===== config.mk =====
export PLATFORM = asap7
export DESIGN_NAME = rca_sum_accumulator
export DESIGN_NICKNAME = d
export VERILOG_FILES = /design/src/rtl/rca_sum_accumulator.sv
export SDC_FILE = /design/constraint.sdc
export NUM_CORES = 1
export LEC_CHECK = 0
export ABC_AREA = 1
export BUFFER_PORTS_ARGS = -buffer_cell BUFx2_ASAP7_75t_R
export CAP_MARGIN = 20
export CORE_MARGIN = 1.2
export CORE_UTILIZATION = 59
export CORNER = BC
export CTS_CLUSTER_DIAMETER = 50
export DETAILED_ROUTE_END_ITERATION = 7
export PLACE_DENSITY = 0.86
export SLEW_MARGIN = 25
export SYNTH_ARGS = -nofsm -noshare
export SYNTH_HDL_FRONTEND = slang
export SYNTH_SLANG_ARGS = --single-unit

===== constraint.sdc =====
# times in ps, capacitances in fF
create_clock -name clk -period 262 [get_ports clk]
set_input_delay 52.4 -clock clk [delete_from_list [all_inputs] [get_ports clk]]
set_output_delay 52.4 -clock clk [all_outputs]
set_load 2 [all_outputs]

===== src/rtl/rca_sum_accumulator.sv =====
// rtl/rca_sum_accumulator.sv - accumulates N adder sum words per frame and presents the total with a sticky overflow flag
module rca_sum_accumulator #(
  parameter int IWL = 5,
  parameter int AWL = 8,
  parameter int N   = 4
) (
  input  logic           clk,
  input  logic           rst,
  input  logic           in_valid,
  output logic           in_ready,
  input  logic [IWL-1:0] in_data,
  output logic           out_valid,
  input  logic           out_ready,
  output logic [AWL-1:0] out_sum,
  output logic           out_ovf,
  output logic           busy
);

  localparam int CW = (N > 1) ? $clog2(N) : 1;
  localparam logic [CW-1:0] LAST = CW'(N - 1);

  typedef enum logic {ACC, HOLD} state_e;

  state_e         state_q, state_d;
  logic [AWL-1:0] acc_q, acc_d;
  logic           ovf_q, ovf_d;
  logic [CW-1:0]  cnt_q, cnt_d;
  logic [AWL:0]   sum_w;

  // One extra bit captures the carry out of the accumulator MSB.
  assign sum_w = {1'b0, acc_q} + {{(AWL + 1 - IWL){1'b0}}, in_data};

  always_ff @(posedge clk) begin
    if (rst) begin
      state_q <= ACC;
      acc_q   <= '0;
      ovf_q   <= 1'b0;
      cnt_q   <= '0;
    end else begin
      state_q <= state_d;
      acc_q   <= acc_d;
      ovf_q   <= ovf_d;
      cnt_q   <= cnt_d;
    end
  end

  always_comb begin
    state_d = state_q;
    acc_d   = acc_q;
    ovf_d   = ovf_q;
    cnt_d   = cnt_q;
    case (state_q)
      ACC: begin
        if (in_valid) begin
          acc_d = sum_w[AWL-1:0];
          ovf_d = ovf_q | sum_w[AWL];
          if (cnt_q == LAST) begin
            cnt_d   = '0;
            state_d = HOLD;
          end else begin
            cnt_d = cnt_q + 1'b1;
          end
        end
      end
      HOLD: begin
        if (out_ready) begin
          state_d = ACC;
          acc_d   = '0;
          ovf_d   = 1'b0;
          cnt_d   = '0;
        end
      end
      default: state_d = ACC;
    endcase
  end

  // All outputs decode registered state only; no input reaches an output.
  assign in_ready  = (state_q == ACC);
  assign out_valid = (state_q == HOLD);
  assign out_sum   = acc_q;
  assign out_ovf   = ovf_q;
  assign busy      = (state_q == HOLD) || (cnt_q != '0);

endmodule

==> key figures, run 1 <==
Timing
  • Maximum clock rate: 5421 MHz
  • Slew @ Worst Pin: 49.45 ps
  • Clock skew: 1.925 ps
  • Relative slew slack: 84.55%
  • Final period util: 70.41%
  • Min cycle time layout: 184.5 ps
  • Final Max Slew Viols: 0
  • RSZ-0062 raised after global routing: no
  • Fin Setup TNS: 0 ps
  • Final setup fails: 0
  • Count of final hold-check violations: 0

Critical path
  • Reg2reg end: out_sum[6]
  • Worst reg-to-reg path cell count: 8
  • Crit path max-delay cell type: DFFHQNx1
  • Crit path arrival time: 132 ps
  • Element type at the critical path end: output port
  • FF-to-FF Start: out_sum[1]
  • Crit path max fanout: 5
  • Crit path buffers/inverters: 2
  • Family with the most delay on the worst path: flip-flops
  • Max stage delay on crit path: 51 ps
  • Crit start category: flip-flop
  • CP cell instances: INVx4 -> OR3x1 -> BUFx2
  • Worst EP required: 210 ps
  • Crit Path Class: reg -> out
  • R2r setup slk: 78 ps

Clock network
  • Latest clock arrival within the worst-skew pair: 31 ps
  • Post_cts resized: 0
  • Post-CTS Hold Buffers: 0
  • CTS Buf Count: 3
  • # H-tree levels: 1
  • Clk buf depth: 2
  • Sink Count: 12
  • Setup Fix Bufs, Post-CTS: 0
  • CTS clk-pin slew, worst paths: 19 ps
  • CTS tree: done
  • Root buf cell: BUFx2

Synthesis
  • Cells after Synth: 123
  • Synth cell types: 24
  • #FFs+latches synth: 12
  • Synth Net Count: 133
  • Yosys warns: 1
  • Mean Syn Cell Area: 0.1127 um2
  • Seq/Total Area, Yosys: 25.24%
  • Synth Cell Area: 13.87 um2

Floorplanning
  • Number of I/O pins: 21
  • Number of placement rows: 17
  • Core box area: 21.81 um2
  • Starting density of the core: 63.57%
  • Die Y: 7.247 um
  • Die Width: 7.247 um
  • Die outline area: 52.52 um2

Pwr
  • Clk pwr share: 25.0%
  • Leakage: 10.24 nW
  • Design Power: 0.0002002 W
  • Sw power: 0.00007362 W
  • Pint: 0.0001265 W
  • Flop pwr share: 40.1%
  • PD cells: 12020 nW/um2
  • Maximum vdd drop: 4322 uV
  • Combinational share of power: 34.9%
  • Switch share: 36.78%

Hold path
  • WHS Endpoint: out_sum[3]
  • Min-Delay Startpoint: rst
  • Hold Crit Class: in -> reg
  • Cells on Worst Hold Path: 2

Global route
  • Largest net degree at the start of global routing: 8
  • Total grt overflow: 0
  • Vias in the first global route: 1011
  • First-pass GRT wire length: 404 um
  • GRT Util Overall: 6.014%

Detailed routing
  • WL M2: 92 um
  • DR vias: 1003
  • Vias per std cell: 5.541
  • WL M4: 16 um
  • Routed Antenna Nets: 0
  • WL final: 232 um
  • Drt wl/cell: 1.282 um
  • Drt drc: 0
  • Drt pass-1 iters: 2
  • Max Used Layer: M5
  • M3 wire len: 113 um
  • Initial DRC count: 11

Flow run
  • Max Cap Violations: 0

Finish
  • Fill cell count: 116
  • Fraction of layout cells with a size suffix above 1: 37.41%
  • Register area: 3.499 um2
  • Area Overhead vs Synth: 20.08%
  • Multi-input logic area: 8.938 um2
  • ANT cells: 0
  • Post-layout nets: 158

Placed design
  • RD Place Congestion: 0.4567
  • IO buf count: 20
  • DPL Wire Length: 201.2 um

Status
  • Outcome: complete, no violations
-- cell usage in the layout, fill, tap and decap left out, drive strengths merged --
cell	netlist	final
OAI21	8	8
XNOR2	2	2
AND2	6	6
DFFHQN	12	12
BUF	0	24
NAND3	1	1
AOI21	13	13
NOR2	16	16
AND3	1	1
INV	28	28
OA211	1	1
OAI22	1	1
AO21	3	3
OA21	2	2
OR3	1	1
FA	1	1
NAND2	25	25
OR2	1	1
AO32	1	1
-- cells by family after synthesis --
group | share of synthesized area, %
compound gates | 23.87
buf+inv | 10.30
fa+ha+maj | 1.472
flops | 25.24
xor+xnor | 2.419
simple gates | 36.70
-- flip-flops by register name, indices dropped and copies added (netlist names) --
| signal | cells |
|---|---|
| cnt_q | 2 |
| out_ovf | 1 |
| out_sum | 8 |
| out_valid | 1 |
-- through the flow --
step | instances | hold slack, ps | cell area [um2] | utilization (%) | worst slack (ps)
detailed placement | 177 | 36.62 | 16.32 | 74.80 | 53.41
finish | 181 | 27.00 | 16.65 | 76.34 | 77.54
floorplan | 123 | 35.23 | 13.87 | - | 73.61
global placement | 177 | 35.90 | 16.32 | 74.80 | 54.75
CTS | 181 | 27.26 | 16.65 | 76.34 | 78.01
global route | 181 | 26.32 | 16.65 | 76.34 | 70.53
-- worst register-to-register path: cells and delay by family, from the launching register on --
family	cells	stage delay, ps
buffers and inverters	2	31
AO/OA/AOI/OAI	3	35
flip-flops	1	53
AND/OR/NAND/NOR	2	26
adder cells (fa/ha/maj)	1	32
-- final cells by class --
class	instances	share of cell area [%]
multi-input combinational	83	53.68
sequential	12	21.02
timing repair buffer	20	8.757
inverter	28	8.581
tap	34	5.954
clock buffer	4	2.014
-- layer usage --
metal	track usage, %	vias to the layer above
M1	-	421
M2	12.74	525
M3	12.01	40
M4	2.354	17
M5	2.250	0
M6	0	0
M7	0	-
-- power by group through the flow --
| stage | logic, W | clock network [W] | registers [W] |
|---|---|---|---|
| 2_1_floorplan | 0.0000566 | 0 | 0.0000825 |
| 3_3_place_gp | 0.0000691 | 0 | 0.0000828 |
| 3_5_place_dp | 0.0000698 | 0 | 0.0000829 |
| 4_1_cts | 0.0000701 | 0.0000501 | 0.0000804 |
| 5_1_grt | 0.0000735 | 0.0000526 | 0.0000806 |
| 6_report | 0.0000698 | 0.0000500 | 0.0000803 |
-- synth_stat cells (all sizes together) --
master  number  area, um2
OA211        1     0.1166
AO21         3     0.2770
FA           1     0.2041
AOI21       13      1.516
NOR2        16      1.633
OR3          1    0.08748
NAND3        1     0.1604
DFFHQN      12      3.499
AND2         6     0.5249
OA21         2     0.2041
OR2          1     0.1166
INV         28      1.429
NAND2       25      2.479
AO32         1     0.1166
XNOR2        2     0.3353
AND3         1    0.08748
OAI21        8     0.9331
OAI22        1     0.1458
-- worst max path at each step --
stage                     startpoint          to  slack [ps]  depth (start not counted)
final                      out_valid        busy          78                          3
after CTS                 out_sum[1]  out_sum[6]          78                          8
after global placement    in_data[0]  out_sum[6]          55                         10
after detailed placement  in_data[0]  out_sum[6]          53                         10
after global routing      out_sum[1]  out_sum[4]          71                          8
after floorplan           in_data[0]  out_sum[6]          74                          9
Note: power is estimated with default switching activity, not from simulation.
==> inputs of run 2 (changes only) <==
--- a/config.mk
+++ b/config.mk
@@ -9,11 +9,11 @@
 export BUFFER_PORTS_ARGS = -buffer_cell BUFx2_ASAP7_75t_R
 export CAP_MARGIN = 20
 export CORE_MARGIN = 1.2
-export CORE_UTILIZATION = 59
+export CORE_UTILIZATION = 55
 export CORNER = BC
 export CTS_CLUSTER_DIAMETER = 50
 export DETAILED_ROUTE_END_ITERATION = 7
-export PLACE_DENSITY = 0.86
+export PLACE_DENSITY = 0.81
 export SLEW_MARGIN = 25
 export SYNTH_ARGS = -nofsm -noshare
 export SYNTH_HDL_FRONTEND = slang
==> constraint.sdc (replaced) <==
# times in ps, capacitances in fF
create_clock -name clk -period 190 [get_ports clk]
set_input_delay 38 -clock clk [delete_from_list [all_inputs] [get_ports clk]]
set_output_delay 38 -clock clk [all_outputs]
set_load 2 [all_outputs]
==> run 2 against run 1 <==
  * Final cell count is 2.2% higher
  * Clock power is 6.6% higher
  * Global-route usage is 0.14 points lower
  * Core utilization is 6.5 points lower
  * Sequential share of layout area is 0.25 points lower
  * Design area is 1.2% higher
  * Via count is 0.90% lower
  * First-iteration DRC count is 140% higher
  * Critical endpoint unchanged
  * Critical path depth stayed put
  * Worst setup slack worse by 56 ps
  * Sequential power is 36% higher
  * Register-to-register slack worse by 51 ps
==> key figures, run 2 (same netlist as run 1, synthesis figures left out) <==
Hold path
  • Hold Crit Class: in -> reg
  • Cells on Worst Hold Path: 2

Timing
  • RSZ-0062 raised after global routing: no
  • Maximum clock rate: 5948 MHz
  • Min cycle time layout: 168.1 ps
  • Setup ws final: 21.88 ps
  • Fin Setup TNS: 0 ps
  • Count of final hold-check violations: 0
  • Final setup fails: 0
  • Slew @ Worst Pin: 37.94 ps
  • Clock skew: 1.657 ps
  • Relative slew slack: 88.14%
  • Final period util: 88.48%
  • Final Max Slew Viols: 0

Clock network
  • CTS clk-pin slew, worst paths: 17 ps
  • Clk buf depth: 2
  • Latest clock arrival within the worst-skew pair: 30 ps
  • CTS tree: done
  • Post_cts resized: 0
  • CTS Buf Count: 3
  • Setup Fix Bufs, Post-CTS: 0
  • # H-tree levels: 1
  • Post-CTS Hold Buffers: 0
  • Root buf cell: BUFx2
  • Sink Count: 12

Flow run
  • Max Cap Violations: 0

Floorplanning
  • Starting density of the core: 57.43%
  • Die Width: 7.420 um
  • Core box area: 24.14 um2
  • Number of placement rows: 18
  • Die Y: 7.420 um
  • Number of I/O pins: 21
  • Die outline area: 55.06 um2

Detailed routing
  • Initial DRC count: 26
  • Routed Antenna Nets: 0
  • DR vias: 994
  • Drt pass-1 iters: 2
  • Drt drc: 0
  • Vias per std cell: 5.373
  • Drt wl/cell: 1.227 um
  • WL final: 227 um

Global route
  • Vias in the first global route: 1085
  • First-pass GRT wire length: 436 um
  • GRT Util Overall: 5.879%
  • Largest net degree at the start of global routing: 8
  • Total grt overflow: 0

Placed design
  • RD Place Congestion: 0.4647
  • DPL Wire Length: 204.9 um
  • Post-place instance area: 16.64 um2
  • IO buf count: 20
  • Worst slack, placed: 4.304 ps

Finish
  • Commonest non-fill, non-tap cell in the layout: BUFx2
  • ANT cells: 0
  • Final Util: 69.81%
  • Fraction of layout cells with a size suffix above 1: 38.26%
  • Post-layout nets: 161
  • Max FFs per register: 8
  • Area Overhead vs Synth: 21.55%
  • Fin area: 16.85 um2
  • Most frequent cells in the layout: 23 x BUFx2, 20 x NAND2x1, 18 x INVx1

Critical path
  • Worst reg-to-reg path cell count: 8
  • Crit start category: flip-flop
  • Crit path max fanout: 5
  • Worst EP required: 152 ps
  • R2r setup slk: 26 ps
  • Crit Path Class: reg -> out
  • Crit path arrival time: 130 ps
  • Element type at the critical path end: output port

Pwr
  • Leakage: 10.49 nW
  • Maximum vdd drop: 4957 uV
  • Design Power: 0.0002636 W
  • PD cells: 15640 nW/um2

Status
  • Outcome: complete, no violations
==> run 2: final cells by class <==
class,count,area [um2]
multi-input combinational,83,8.938
timing repair buffer,23,1.720
fill,149,7.290
inverter,28,1.429
sequential,12,3.499
clock buffer,3,0.2187
tap,36,1.050
==> run 2: path summary, 6_finish.rpt <==
path,startpoint,to
setup / recovery,out_valid,busy
hold / removal,rst,out_sum[3]
setup reg to reg,out_sum[0],out_sum[6]
hold reg to reg,out_ovf,out_ovf
==> run 2: worst max-delay path, cell delays in order (launching register included) <==
cell and delay [ps]:
DFFHQNx1 51, INVx4 12, OR3x1 21, BUFx2 16
==> run 2: metrics by stage <==
stage	hold WS [ps]	std cells
finish	13.86	185
global route	13.91	185
CTS	13.73	185
detailed placement	36.27	182
global placement	35.98	182
floorplan	32.73	123
==> run 2: where the power goes <==
group	switching, W	internal, W
clock network	0.0000319	0.0000214
logic	0.0000610	0.0000402
registers	0.00000573	0.000103
==> run 2: routing by layer <==
metal | share of wire [%] | vias up | wire length [um] | global-route usage, %
M7 | 0 | - | 0 | 0
M6 | 0 | 0 | 0 | 0
M5 | 5.3 | 0 | 12 | 2.895
M4 | 7.5 | 15 | 17 | 2.028
M3 | 48 | 41 | 110 | 11.54
M2 | 38 | 513 | 87 | 12.22
M1 | - | 425 | - | -
